<file path="src/rtl/brnch_rdrct_ctrl.sv">
// rtl/brnch_rdrct_ctrl.sv - turns ID-stage branch decisions into PC redirect and IF/ID squash
// Holds a taken redirect across imem_stall and keeps saturating branch counters.
module brnch_rdrct_ctrl #(
   parameter int PC_W  = 16,
   parameter int CNT_W = 16
) (
   input  logic             clk,
   input  logic             rst,
   input  logic             take_branch,
   input  logic             id_brnch_valid,
   input  logic             id_stall,
   input  logic [PC_W-1:0]  brnch_target,
   input  logic             imem_stall,
   output logic             pc_sel,
   output logic [PC_W-1:0]  pc_redirect,
   output logic             flush_ifid,
   output logic             rdrct_pend,
   output logic [CNT_W-1:0] br_cnt,
   output logic [CNT_W-1:0] tkn_cnt
);

   typedef enum logic {IDLE, PEND} state_t;

   state_t            state;
   logic [PC_W-1:0]   tgt_q;
   logic [CNT_W-1:0]  br_cnt_q;
   logic [CNT_W-1:0]  tkn_cnt_q;
   logic              res;
   logic              res_tkn;

   localparam logic [CNT_W-1:0] CNT_ONE = {{(CNT_W-1){1'b0}}, 1'b1};

   // A branch held in ID by a hazard resolves only when the stall drops.
   assign res     = id_brnch_valid & ~id_stall & (state == IDLE);
   assign res_tkn = res & take_branch;

   always_ff @(posedge clk) begin
      if (rst) begin
         state     <= IDLE;
         tgt_q     <= '0;
         br_cnt_q  <= '0;
         tkn_cnt_q <= '0;
      end else begin
         case (state)
            IDLE: begin
               if (res_tkn && imem_stall) begin
                  tgt_q <= brnch_target;
                  state <= PEND;
               end
            end
            PEND: begin
               if (!imem_stall)
                  state <= IDLE;
            end
            default: state <= IDLE;
         endcase
         if (res && (br_cnt_q != '1))
            br_cnt_q <= br_cnt_q + CNT_ONE;
         if (res_tkn && (tkn_cnt_q != '1))
            tkn_cnt_q <= tkn_cnt_q + CNT_ONE;
      end
   end

   // Redirect outputs are combinational so a taken branch redirects with zero latency.
   always_comb begin
      pc_sel      = 1'b0;
      pc_redirect = '0;
      flush_ifid  = 1'b0;
      rdrct_pend  = 1'b0;
      br_cnt      = '0;
      tkn_cnt     = '0;
      if (!rst) begin
         br_cnt  = br_cnt_q;
         tkn_cnt = tkn_cnt_q;
         if (state == PEND) begin
            pc_redirect = tgt_q;
            pc_sel      = ~imem_stall;
            flush_ifid  = 1'b1;
            rdrct_pend  = 1'b1;
         end else begin
            pc_redirect = brnch_target;
            pc_sel      = res_tkn & ~imem_stall;
            flush_ifid  = res_tkn;
         end
      end
   end

endmodule
</file>
<file path="config.mk">
export PLATFORM = asap7
export DESIGN_NAME = brnch_rdrct_ctrl
export DESIGN_NICKNAME = d
export VERILOG_FILES = /design/src/rtl/brnch_rdrct_ctrl.sv
export SDC_FILE = /design/constraint.sdc
export NUM_CORES = 1
export LEC_CHECK = 0
export BUFFER_PORTS_ARGS = -buffer_cell BUFx2_ASAP7_75t_R
export CORE_ASPECT_RATIO = 0.6
export CORE_MARGIN = 0.5
export CORE_UTILIZATION = 54
export CORNER = TC
export CTS_CLUSTER_SIZE = 20
export DETAILED_ROUTE_END_ITERATION = 7
export MAX_ROUTING_LAYER = M5
export PLACE_DENSITY = 0.83
export SLEW_MARGIN = 15
export SYNTH_ARGS = -nofsm -noshare
export SYNTH_HDL_FRONTEND = slang
export SYNTH_SLANG_ARGS = --single-unit
</file>
<file path="constraint.sdc">
# times in ps, capacitances in fF
create_clock -name clk -period 350 [get_ports clk]
set_clock_uncertainty 15 [all_clocks]
set_input_delay 105 -clock clk [delete_from_list [all_inputs] [get_ports clk]]
set_output_delay 105 -clock clk [all_outputs]
set_load 0.5 [all_outputs]
</file>
<file path="asap7_excerpts/config.mk">
# Some lines of asap7/config.mk
# The design's config.mk overrides what is set with ?=.
export DONT_USE_CELLS          = *x1p*_ASAP7* *xp*_ASAP7*
export DONT_USE_CELLS          += SDF* ICG*
export IO_PLACER_H             ?= M4
export IO_PLACER_V             ?= M5
export PLACE_DENSITY ?= 0.60
export MIN_ROUTING_LAYER       ?= M2
export MIN_CLK_ROUTING_LAYER   ?= M4
export MAX_ROUTING_LAYER       ?= M7
</file>
<file path="asap7_excerpts/tech.lef">
# Some lines of asap7/lef/asap7_tech_1x_201209.lef
LAYER M2
  TYPE ROUTING ;
  DIRECTION HORIZONTAL ;
  WIDTH 0.018 ;
  PITCH 0.045 0.036 ;
END M2
LAYER M3
  TYPE ROUTING ;
  DIRECTION VERTICAL ;
  PITCH 0.036 ;
  WIDTH 0.018 ;
END M3
LAYER M4
  TYPE ROUTING ;
  DIRECTION HORIZONTAL ;
  PITCH 0.048 ;
  WIDTH 0.024 ;
END M4
LAYER M5
  TYPE ROUTING ;
  DIRECTION VERTICAL ;
  PITCH 0.048 ;
  WIDTH 0.024 ;
END M5
LAYER M6
  TYPE ROUTING ;
  DIRECTION HORIZONTAL ;
  PITCH 0.064 ;
  WIDTH 0.032 ;
END M6
LAYER M7
  TYPE ROUTING ;
  DIRECTION VERTICAL ;
  PITCH 0.064 ;
  WIDTH 0.032 ;
  TYPE ROUTING ;
  DIRECTION VERTICAL ;
END M7
# Some lines of asap7/lef/asap7sc7p5t_28_R_1x_220121a.lef
SITE asap7sc7p5t
  CLASS CORE ;
  SIZE 0.054 BY 0.270 ;
END asap7sc7p5t
</file>
<file path="asap7_excerpts/setRC.tcl">
# Some lines of asap7/setRC.tcl
# kohm/um and fF/um, for estimates until the routed wires are extracted.
set_layer_rc -layer M2 -resistance 4.62311E-02 -capacitance 1.84542E-01
set_layer_rc -layer M3 -resistance 3.63251E-02 -capacitance 1.53955E-01
set_layer_rc -layer M4 -resistance 2.03083E-02 -capacitance 1.89434E-01
set_layer_rc -layer M5 -resistance 1.93005E-02 -capacitance 1.71593E-01
set_layer_rc -layer M6 -resistance 1.18619E-02 -capacitance 1.76146E-01
set_layer_rc -layer M7 -resistance 1.25311E-02 -capacitance 1.47030E-01
set_wire_rc -signal -resistance 3.23151E-02 -capacitance 1.73323E-01
set_wire_rc -clock -resistance 5.13971E-02 -capacitance 1.44549E-01
</file>
<file path="asap7_excerpts/cells.lib">
/* Parts of the Liberty data used for synthesis and timing (excerpt, values as in the source). It
   holds, for a selection of cell families, the type with the most total area after synthesis of the
   first run. It also covers part of the worst setup path after synthesis of the first run. Delay
   tables are given for some arcs of that path, cut to the rows and columns near its slews and
   loads. Units and nominal conditions, the same in each file, are given once. Other cells,
   attributes and tables are omitted. */
/* asap7/lib/NLDM/asap7sc7p5t_INVBUF_RVT_TT_nldm_220122.lib.gz */
library (asap7sc7p5t_INVBUF_RVT_TT_nldm_211120) {
  delay_model : table_lookup;
  capacitive_load_unit (1,ff);
  leakage_power_unit : "1pW";
  time_unit : "1ps";
  voltage_unit : "1V";
  nom_temperature : 25;
  nom_voltage : 0.7;
  operating_conditions (PVT_0P7V_25C) {
    process : 1;
    temperature : 25;
    voltage : 0.7;
  }
  lu_table_template (delay_template_7x7_x1) {
    variable_1 : input_net_transition;
    variable_2 : total_output_net_capacitance;
  }
  cell (INVx1_ASAP7_75t_R) {
    area : 0.04374;
    pin (Y) {
      direction : output;
      function : "!A";
      timing () {
        related_pin : "A";
        timing_sense : negative_unate;
        timing_type : combinational;
        cell_rise (delay_template_7x7_x1) {
          index_1 ("5, 10, 20");
          index_2 ("0.72, 1.44, 2.88");
          values ( \
            "6.90715, 9.84125, 15.5755", \
            "8.69936, 11.6159, 17.3129", \
            "11.5932, 15.2686, 21.1646" \
          );
        }
      }
    }
    pin (A) {
      direction : input;
      capacitance : 0.619928;
    }
  }
}
/* asap7/lib/NLDM/asap7sc7p5t_OA_RVT_TT_nldm_211120.lib.gz */
library (asap7sc7p5t_OA_RVT_TT_nldm_211120) {
  lu_table_template (delay_template_7x7_x1) {
    variable_1 : input_net_transition;
    variable_2 : total_output_net_capacitance;
  }
  cell (OA211x2_ASAP7_75t_R) {
    area : 0.11664;
    leakage_power () {
      value : 158.446;
    }
    pin (Y) {
      direction : output;
      function : "(A1 * B * C) + (A2 * B * C)";
    }
    pin (A1) {
      direction : input;
      capacitance : 0.488092;
    }
    pin (A2) {
      direction : input;
      capacitance : 0.516908;
    }
    pin (B) {
      direction : input;
      capacitance : 0.393812;
    }
    pin (C) {
      direction : input;
      capacitance : 0.404454;
    }
  }
  cell (OA21x2_ASAP7_75t_R) {
    area : 0.10206;
    pin (Y) {
      direction : output;
      function : "(A1 * B) + (A2 * B)";
      timing () {
        related_pin : "A2";
        timing_sense : positive_unate;
        timing_type : combinational;
        cell_rise (delay_template_7x7_x1) {
          index_1 ("40, 80");
          index_2 ("1.44, 2.88, 5.76");
          values ( \
            "30.4579, 34.2161, 40.6171", \
            "37.5219, 41.3087, 47.7612" \
          );
        }
      }
    }
    pin (A1) {
      direction : input;
      capacitance : 0.554684;
    }
    pin (A2) {
      direction : input;
      capacitance : 0.584891;
    }
    pin (B) {
      direction : input;
      capacitance : 0.572654;
    }
  }
}
/* asap7/lib/NLDM/asap7sc7p5t_SEQ_RVT_TT_nldm_220123.lib */
library (asap7sc7p5t_SEQ_RVT_TT_nldm_220123) {
  cell (DFFHQNx1_ASAP7_75t_R) {
    area : 0.2916;
    leakage_power () {
      value : 229.737;
    }
    pin (QN) {
      direction : output;
      function : "IQN";
    }
    pin (CLK) {
      direction : input;
      capacitance : 0.474736;
    }
    pin (D) {
      direction : input;
      capacitance : 0.558822;
    }
    ff (IQN,IQNN) {
      clocked_on : "CLK";
      next_state : "!D";
    }
  }
}
/* asap7/lib/NLDM/asap7sc7p5t_SIMPLE_RVT_TT_nldm_211120.lib.gz */
library (asap7sc7p5t_SIMPLE_RVT_TT_nldm_211120) {
  lu_table_template (delay_template_7x7_x1) {
    variable_1 : input_net_transition;
    variable_2 : total_output_net_capacitance;
  }
  cell (AND2x2_ASAP7_75t_R) {
    area : 0.08748;
    pin (Y) {
      direction : output;
      function : "(A * B)";
      timing () {
        related_pin : "B";
        timing_sense : positive_unate;
        timing_type : combinational;
        cell_rise (delay_template_7x7_x1) {
          index_1 ("10, 20");
          index_2 ("1.44, 2.88");
          values ( \
            "21.042, 24.6474", \
            "24.0901, 27.6689" \
          );
        }
      }
    }
    pin (A) {
      direction : input;
      capacitance : 0.483326;
    }
    pin (B) {
      direction : input;
      capacitance : 0.526322;
    }
  }
  cell (AND4x1_ASAP7_75t_R) {
    area : 0.10206;
    pin (Y) {
      direction : output;
      function : "(A * B * C * D)";
      timing () {
        related_pin : "B";
        timing_sense : positive_unate;
        timing_type : combinational;
        cell_rise (delay_template_7x7_x1) {
          index_1 ("10, 20, 40");
          index_2 ("1.44, 2.88, 5.76");
          values ( \
            "33.2194, 40.2012, 52.5087", \
            "35.3909, 42.3627, 54.6418", \
            "39.8292, 46.6872, 59.0501" \
          );
        }
      }
    }
    pin (A) {
      direction : input;
      capacitance : 0.59462;
    }
    pin (B) {
      direction : input;
      capacitance : 0.552521;
    }
    pin (C) {
      direction : input;
      capacitance : 0.549304;
    }
    pin (D) {
      direction : input;
      capacitance : 0.567779;
    }
  }
  cell (NAND2x1_ASAP7_75t_R) {
    area : 0.08748;
    leakage_power () {
      value : 91.2355;
    }
    pin (Y) {
      direction : output;
      function : "(!A) + (!B)";
    }
    pin (A) {
      direction : input;
      capacitance : 0.990183;
    }
    pin (B) {
      direction : input;
      capacitance : 0.990331;
    }
  }
  cell (NOR2x1_ASAP7_75t_R) {
    area : 0.08748;
    leakage_power () {
      value : 82.0628;
    }
    pin (Y) {
      direction : output;
      function : "(!A * !B)";
    }
    pin (A) {
      direction : input;
      capacitance : 1.00136;
    }
    pin (B) {
      direction : input;
      capacitance : 1.01718;
    }
  }
}
</file>
# Word-level counts from Yosys, hierarchy flattened
# Cells that the tools add are included.
# totals
register_bits	49
output_inout_bits	51
wordCells	32
# classes
n_addsub	2
eq_ne	2
mux	13
reduce_logical	4
n_bitwise	7
# op_table
op	count
two-way mux 16 bit	4
adder 16 x 1 -> 16 bit, second input constant	2
inequality test 16 bit, second input constant	2
two-way mux 1 bit	8
bitwise AND 1 bit	4
logical AND 1 bit	3
inverter 1 bit	3
case mux 1 bit (2 select lines)	1
AND reduction 2 bit	1

# Logic depth before layout (Yosys ltp)
# Gate-level depths: netlist of the first run.
# depth
depth_word	7
ltp_mapped	7

# Worst setup path after synthesis of the first run
# Ideal clock, no wire load.
# synth_timing
path_type	input -> output
startpoint	in id_stall
endpoint	out pc_sel
arrival_time_ps	210.2
required_ps	230.0
slack_ps	19.8
cell_stages	4
path_cell_list	INVx1 > AND4x1 > OA21x2 > AND2x2
# synth_via
elab_chain_len	7
# synth_rtl
item	line_no	rtl
from (decl)	11	input logic id_stall,
inverter 1 bit	34	assign res = id_brnch_valid & ~id_stall & (state == IDLE);
bitwise AND 1 bit (2 in series)	34	
bitwise AND 1 bit	35	assign res_tkn = res & take_branch;
bitwise AND 1 bit	82	pc_sel = res_tkn & ~imem_stall;
two-way mux 1 bit	75	if (state == PEND) begin
two-way mux 1 bit	72	if (!rst) begin
to (decl)	14	output logic pc_sel,
# Every way passes these cells.

# Worst setup path after layout of the first run
# layout_timing
startpoint	reg state
endpoint	out pc_sel
# layout_via
elab_chain_len	6
# layout_rtl
item	line_no	rtl
from (decl)	24	state_t state;
from (signal assigned)	39	state <= IDLE;
from (signal assigned)	48	state <= PEND;
from (signal assigned)	53	state <= IDLE;
inverter 1 bit	--	
bitwise AND 1 bit	34	
bitwise AND 1 bit	35	
bitwise AND 1 bit	82	
two-way mux 1 bit (*)	75	
two-way mux 1 bit (*)	72	
# Every way passes the cells marked *; elsewhere a longest branch is shown, timed or not.

# The excerpt's cells in the synthesized netlist of the first run
# synth_cells_by_type
cell_type	count	area_um2
DFFHQNx1	49	14.288
OA211x2	40	4.666
NAND2x1	41	3.587
NOR2x1	37	3.237
AND2x2	12	1.050
OA21x2	5	0.510
INVx1	11	0.481
AND4x1	2	0.204
other types (18)	101	10.556
all cells	298	38.579

# Worst setup path after synthesis of the first run, arc by arc
# Ideal clock, no wire load.
# synth_path_start
path_type	input -> output
input_arrival_ps	105.0
# synth_arcs
cell_type	arc	edge_in_out	input_slew_ps	fanout	load_cap_fF	cell_delay_ps	out_arrival_ps
INVx1	A->Y	fall->rise	0.0	2	1.11	6.7	111.7
AND4x1	B->Y	rise->rise	11.3	6	4.37	46.8	158.5
OA21x2	A2->Y	rise->rise	45.6	3	1.55	31.7	190.3
AND2x2	B->Y	rise->rise	14.0	1	0.50	19.9	210.2
# synth_path_end
arrival_time_ps	210.2
required_ps	230.0
slack_ps	19.8

==> results of run 1 <==
==> synth_stat cells, drive strengths merged <==
cell | number | share of area (%)
XNOR2 | 3 | 1.2
AND4 | 2 | 0.53
OA21 | 5 | 1.3
NOR2 | 37 | 8.4
OR5 | 5 | 1.5
AO21 | 3 | 0.68
DFFHQN | 49 | 37
AND2 | 12 | 2.7
OAI21 | 10 | 3.0
OR2 | 6 | 1.5
BUF | 20 | 4.2
INV | 11 | 1.2
OR3 | 14 | 3.2
AND3 | 13 | 2.9
NOR3 | 4 | 1.7
OA211 | 40 | 12
XOR2 | 7 | 2.9
NAND2 | 41 | 9.3
OR4 | 12 | 3.2
AOI21 | 4 | 1.2
==> cells by family after synthesis <==
logic type,after synthesis,synth area share (%)
buffers and inverters,31,5.442
DFF,49,37.04
xor gates and xnor gates,10,4.157
and+or+nand+nor,146,35.03
AOI/OAI and AO/OA,62,18.33
==> flip-flops by register name, indices dropped and copies added, names as in the netlist <==
name / cells
tkn_cnt_q: 16
br_cnt_q: 16
state: 1
tgt_q: 16
==> per-stage QoR <==
stage / util [%] / hold WS (ps) / instance area, um^2 / total power, W
after floorplan: - / 39.92 / 38.58 / 0.0002001
after global placement: 65.78 / 41.44 / 46.26 / 0.0002135
after detailed placement: 65.78 / 41.73 / 46.26 / 0.0002140
after CTS: 68.70 / 41.08 / 48.32 / 0.0003262
after global routing: 68.99 / 43.27 / 48.52 / 0.0003327
final: 68.99 / 40.60 / 48.52 / 0.0003258
==> worst max-delay path, delay by kind of cell, from the launching register on <==
kind                   cells  cell delay (ps)
AO/OA/AOI/OAI              1               27
buffers and inverters      2               39
flip-flops                 1               62
AND/OR/NAND/NOR            2               53
==> per-layer routing <==
metal,routed length [um],vias up
M5,32,0
M4,61,54
M6,0,0
M7,0,-
M3,326,157
M1,-,1222
M2,312,1606
==> power by group through the flow <==
stage	Clock (W)	Combinational [W]	Sequential, W
after floorplan	0	0.0000226	0.000178
after global placement	0	0.0000360	0.000178
after detailed placement	0	0.0000364	0.000178
after CTS	0.000117	0.0000389	0.000170
after global routing	0.000121	0.0000407	0.000170
final	0.000117	0.0000390	0.000170
==> repair_timing <==
action | in CTS | in global routing
setup buffers | 3 | 0
setup endpoints to repair | 18 | 18
pin swaps | 14 | 8
gates resized for setup | 24 | 3
gates cloned | 2 | 1
==> final cells by class <==
cell class | instances | share of cell area (%)
inverter | 11 | 1.022
tap | 48 | 2.885
timing repair buffer | 105 | 18.45
multi-input combinational | 218 | 45.85
clock inverter | 1 | 0.1502
clock buffer | 7 | 2.194
sequential | 49 | 29.45
==> final timing paths <==
| kind | startpoint | endpoint | slack, ps | cells after the start |
|---|---|---|---|---|
| worst max-delay path | state$_SDFF_PP0_ | pc_sel | -10 | 5 |
| worst min-delay path | tkn_cnt_q[15]$_SDFFE_PP0P_ | tkn_cnt_q[15]$_SDFFE_PP0P_ | 41 | 1 |
| worst max register to register | tkn_cnt_q[4]$_SDFFE_PP0P_ | tkn_cnt_q[13]$_SDFFE_PP0P_ | 31 | 5 |
| worst min register to register | tkn_cnt_q[15]$_SDFFE_PP0P_ | tkn_cnt_q[15]$_SDFFE_PP0P_ | 41 | 1 |
==> results, run 1 <==
- The hold violation total from the final report is 0.
- After synthesis the netlist holds a flip-flop and latch count of 49.
- The portion of the post-synthesis area used by sequential elements is 37.04%.
- The number of clock sinks is 49.
- The static leakage is 50.11 nW.
- The sequential group share of total power is 52.3%.
- The final critical-path setup slack is -9.547 ps.
- Setup repair after global routing could not meet its margin everywhere.
- For this design the ratio of total power to cell area is 6715 nW/um^2.
- Along the worst path, the maximum fanout reaches 3.
- The cell row count is 24.
- After synthesis, the mean cell area works out to 0.1295 um^2.
- Across the run, the number of max-cap violations was 0.
- For this run, global-route usage on M3 was measured as 17.91%.
- The buffer type at the clock tree root is BUFx4_ASAP7_75t_R.
- The type of destination of the critical path is an output port.
- The largest single stage delay on the critical path is roughly 62 ps.
- The net total in the final layout is 412.
- The instance count after placement with tap cells included is 425.
- The detailed-router iteration count before antenna repair is 3.
- The area of the mapped netlist is approximately 39 um^2.
- Leaving out fill and tap cells, the most frequent cell in the layout is BUFx2_ASAP7_75t_R.
- After detailed routing, the number of remaining DRC violations is 0.
- CTS built an H-tree with a depth of 2.
- In this run the tightest slew margin relative to its limit is 64.24%.
- The growth of design area from synthesis to finish is 25.77%.
- The M4 track utilization from global routing is 3.663%.
- Hold repair after CTS inserted 0 buffers.
- The slew at the pin with the worst max-slew slack is 114.4 ps.
- The core region is 70.33 um^2.
- The total setup violations reported at the end of the flow is 18.
- The maximum buffer depth of the clock tree is 2.
- The antenna cell count is 0.
- The clock tree from TritonCTS is done.
- The critical path arrival is 240 ps.
- The checks that failed: setup timing.
- The number of nets produced by synthesis is between 300 and 400.
- 73 I/O pins were placed.
- The die height is about 7.5 um.
- The latest clock arrival within the worst-skew pair is between 50 and 60 ps.
- Leaving out fill and tap cells, the most frequent cells in the layout are BUFx2_ASAP7_75t_R, DFFHQNx1_ASAP7_75t_R, BUFx3_ASAP7_75t_R, NAND2x1_ASAP7_75t_R, OA211x2_ASAP7_75t_R.
- Before CTS, the worst setup slack after placement is -4.708 ps.
- The count of nets left with antenna violations once routing finished came out at 0.
- The most frequent cell on the critical path is BUFx3_ASAP7_75t_R.
- The detailed placer's ending HPWL is 549.9 um.
- The unique cell type count in the Yosys netlist is 26.
- After layout, the worst path uses 102.7% of the clock period.
- Registers take between 10 and 15 um^2.
- Wires add up to 733 um.
- The final critical delay including setup and external delays is 359.5 ps.
- The internal power of the cells totals between 0.0002 and 0.00025 W.
- The area of the multi-input gates is ~22 um^2.
- The data required time at the worst endpoint is 230 ps.
- The initial detailed-routing violation count is 59.
- After clock tree synthesis, the clock-pin slew on the worst setup and hold paths is 30 ps.
- The initial core utilization is 54.85%.
- The setup TNS after final layout is -110.4 ps.
- The routing layer with the top usage in global route is M2.
- The via count of the first global-routing pass is 2809.
- The share of total power dissipated in the clock network is about 36%.
- The number of vias after detailed routing is between 3000 and 4000.
- The worst-path cell with the longest stage delay is DFFHQNx1_ASAP7_75t_R.
- Entering global routing, the biggest net connects 18 pins.
- Net switching is 23.37% of the power.
- The number of buffer cells added on primary ports is 72.
- The timing-limited maximum frequency is 2781 MHz.
- The yosys synthesis warning count is 1.
- The run finished, with violations left.
- In the global route stage, M2 resource usage came out at 25.90%.
- The critical path class is reg2out.
- The combinational group share of total power is about an eighth.
- VDD sags by at most 3.111 mV.
- At the end of routability-driven placement, the weighted congestion stood at 0.6067.
- The class of the tightest hold or removal check is reg2reg.
- The final standard cell count with taps included and fillers excluded is 439.
- The TritonCTS buffer count is 5.
- The number of standard cells after synthesis is 298.
- After global routing the overflow that remains totals 0.
- The post-route netlist has 48.85% of its cells at a drive strength greater than 1.
- In this run the horizontal extent of the chip is 11.91 um.
- The first-pass GRT wire length is 1216 um.
- The nature of the critical path startpoint is a flop.
- The area of the die is 89.89 um^2.
- The critical path goes through BUFx3 -> AND4x1 -> OA21x2 -> AND2x2 -> BUFx3.
- The total routing resource utilization after global routing is 13.40%.
- Fill cells in the final layout number around 360.
- Dividing the detail-routed via count by the number of cells gives slightly below 7.
- In this run the power spent charging and discharging nets is 0.00007615 W.
- The final-report max-slew violation count is 0.
- Dividing the detail-routed wire length by the instance count gives 1.670 um.
(Power assumes the default switching activity.)
==> inputs of run 2 (changes only) <==
Settings changed: CORE_UTILIZATION 54 to 46, GPL_TIMING_DRIVEN from default to 0, PLACE_DENSITY 0.83 to 0.73.
==> run 2 against run 1 <==
The flow still finishes with violations (setup timing). Setup slack got worse by 4.1 ps. Final cell count did not move. Die area rose by 15%. Via count fell by 0.92%. Maximum frequency fell by 1.1%. Register-to-register slack got worse by 6 ps. Power fell by 8.5%. Utilization fell by 12 points. Count of clock-buffer cells in the layout did not move. Sequential share of layout area rose by 0.63 points. Critical path depth did not move. Hold slack improved by 5.4 ps. Critical path type is now in2out. Largest cell class unchanged.
==> results, run 2 (synthesis gave the netlist of run 1 again) <==
- The flow ran to the end, but the final reports show violations.
- The checks that failed: setup timing.
- The number of vias after detailed routing is 3011 (-0.92%).
- The routed wire length per instance was 1.788 um (+7.1%).
- The TritonCTS buffer count is 5 (unchanged).
- The tightest min-delay check is of the reg2reg type.
- The die height is 8.093 um (+7.2%).
- The total setup violations reported at the end of the flow came to 46 (+28).
- The final critical-path setup slack is -13.66 ps (-4.110 ps).
- The initial detailed-routing violation count is 44 (-25%).
- TritonCTS built the clock tree.
- The final standard cell count with taps included and fillers excluded was 439 (unchanged).
- The per-cell via count in the routed design is 6.859 (-0.92%).
- The number of buffer cells added on primary ports came to 72 (unchanged).
- The count of unresolved DRC violations after routing is 0 (unchanged).
- The highest net fanout along the worst path is 10 (+7).
- The antenna cell count came to 0 (unchanged).
- The worst vdd rail ir drop is 1.787 mV (-43%).
- The share of post-route cells with drive strength above 1 is 48.32% (-0.53 points).
- The switching power is 0.00007481 W (-1.8%).
- The instance count after placement with tap cells included came to 422 (-0.71%).
- The number of clock sinks is 49 (unchanged).
- The initial core utilization came to 46.68% (-8.2 points).
- The final weighted congestion of routability-driven global placement is 0.5341 (-12%).
- The switching power as a share of total power is 25.10% (+1.7 points).
- The latest clock arrival within the worst-skew pair is 59 ps (about the same).
- The count of fill cells added during filler insertion is 444 (+24%).
- The clock-pin transition on the worst setup and hold timing paths is 28 ps (-2 ps).
- The I/O pin count is 73 (unchanged).
- The most common cell after layout, fill and taps aside is BUFx2_ASAP7_75t_R.
- The share of total power in the clock network came to 29.9% (-5.9 points).
- Setup repair after global routing could not meet its margin everywhere.
- The internal power contribution came to 0.0002232 W (-11%).
- The critical path arrival was 244 ps (+4 ps).
- The worst hold margin came to 45.99 ps (+5.388 ps).
- The slew at the pin with the worst max-slew slack came to 62.11 ps (-52.33 ps).
- The static leakage is 47.34 nW (-5.5%).
- The area of the die came to 103.8 um^2 (+15%).
- The number of maximum-capacitance constraint violations came to 0 (unchanged).
- The fraction of the cycle the final worst path needs was 103.9% (+1.2 points).
- The hold violation total from the final report is 0 (unchanged).
- The largest registers in the layout are br_cnt_q x16, tgt_q x16, tkn_cnt_q x16.
- The detailed-router iteration count before antenna repair is 4 (+1).
- The via count of the first global-routing pass is 2906 (+3.5%).
- The detailed placer's ending HPWL was 578.9 um (+5.3%).
- The final-report max-slew violation count was 0 (unchanged).
- The worst setup path is launched from an input pin.
- The buffer type at the clock tree root is BUFx4_ASAP7_75t_R.
- The cell row count is 26 (+8.3%).
- The combinational group share of total power is 12.9% (+0.9 points).
- The type of destination of the critical path is an output port.
- The max-slew headroom at the worst pin was 80.59% (+16 points).
- The first-pass GRT wire length came to 1273 um (+4.7%).
- The aggregate routed wire length is 785 um (+7.1%).
- The standard cell core area is 82.64 um^2 (+17%).
- The post-route core utilization is 57.48% (-12 points).
- The sequential group share of total power is 57.2% (+4.9 points).
- The post-detailed-route count of antenna-violating nets was 0 (unchanged).
- The timing-limited maximum frequency is 2750 MHz (-1.1%).
- The die extent in x was 12.82 um (+7.6%).
- The data required time at the worst endpoint was 230 ps (about the same).
- The final critical delay including setup and external delays came to 363.7 ps (+4.110 ps).
- The growth of design area from synthesis to finish is 23.13%.
- The critical path class is in2out.
- The level count of the clock H-tree came to 2 (unchanged).
- The largest net degree at the start of global routing was 15 (-3).
- The total overflow reported by the global router came to 0 (unchanged).
- The total routing resource utilization after global routing is 12.49% (-0.91 points).
- The library cells used most frequently in the layout, excluding fill and tap cells, are BUFx2_ASAP7_75t_R, DFFHQNx1_ASAP7_75t_R, NAND2x1_ASAP7_75t_R, OA211x2_ASAP7_75t_R, NOR2x1_ASAP7_75t_R.
- The cell area power density came to 6275 nW/um^2 (-6.6%).
- The net total in the final layout is 408 (-0.97%).
- The maximum buffer depth of the clock tree is 2 (unchanged).
-- run 2: changes by cell type in the layout (fill, tap and decap cells not counted), sizes merged --
cell / before / now
BUF: 112 / 108
-- run 2: cell type report --
cell class	instances	area [um^2]	area share [%]
multi-input cells	218	22.21	46.75
clock buffers	7	0.6998	1.473
inverters	11	0.5103	1.074
flip-flops and latches	49	14.29	30.08
plain buffers	20	1.925	4.052
well taps	52	1.516	3.192
clock inverters	1	0.07290	0.1535
repair buffers	81	6.284	13.23
-- run 2: path summary, 6_finish.rpt --
kind / from / end / slack [ps] / cells after the start
max: rst / pc_redirect[15] / -14 / 5
min: tkn_cnt_q[15]$_SDFFE_PP0P_ / tkn_cnt_q[15]$_SDFFE_PP0P_ / 46 / 1
max reg2reg: tkn_cnt_q[1]$_SDFFE_PP0P_ / tkn_cnt_q[13]$_SDFFE_PP0P_ / 25 / 5
min reg2reg: tkn_cnt_q[15]$_SDFFE_PP0P_ / tkn_cnt_q[15]$_SDFFE_PP0P_ / 46 / 1
-- run 2: power groups by stage --
| stage | sequential [W] | combinational, W | clock, W |
|---|---|---|---|
| finish | 0.000170 | 0.0000384 | 0.0000892 |
| global route | 0.000171 | 0.0000401 | 0.0000946 |
| CTS | 0.000170 | 0.0000382 | 0.0000902 |
| detailed placement | 0.000178 | 0.0000351 | 0 |
| global placement | 0.000178 | 0.0000347 | 0 |
| floorplan | 0.000178 | 0.0000226 | 0 |
-- run 2: worst max-delay path: stages --
cell	delay, ps
BUFx2_ASAP7_75t_R	16
INVx1_ASAP7_75t_R	21
BUFx2_ASAP7_75t_R	37
OA211x2_ASAP7_75t_R	42
BUFx2_ASAP7_75t_R	20
-- run 2: routing by layer --
layer  vias up  routed length (um)  track usage [%]
M5           0                  38            4.046
M2        1604                 371            24.86
M3         141                 325            15.94
M6           0                   0                -
M7           -                   0                -
M4          52                  49            2.705
M1        1214                   -                -
-- run 2: per-stage QoR --
stage          worst slack [ps]  power (W)  setup TNS (ps)  cell area, um^2
2_1_floorplan             19.83  0.0002001               0            38.58
3_3_place_gp             -31.43  0.0002125          -927.6            45.34
3_5_place_dp             -31.75  0.0002128          -931.0            45.34
4_1_cts                  -13.55  0.0002989          -487.3            47.31
5_1_grt                  -21.51  0.0003053          -768.0            47.50
6_report                 -13.66  0.0002981          -487.3            47.50
-- run 2: timing repair --
item | CTS | global route
setup buffers | 5 | 2
cloned | 2 | 0
hold buffers | 0 | 0
gates resized for setup | 33 | 1
pin swaps | 18 | 3
endpoints found under the setup margin | 47 | 47
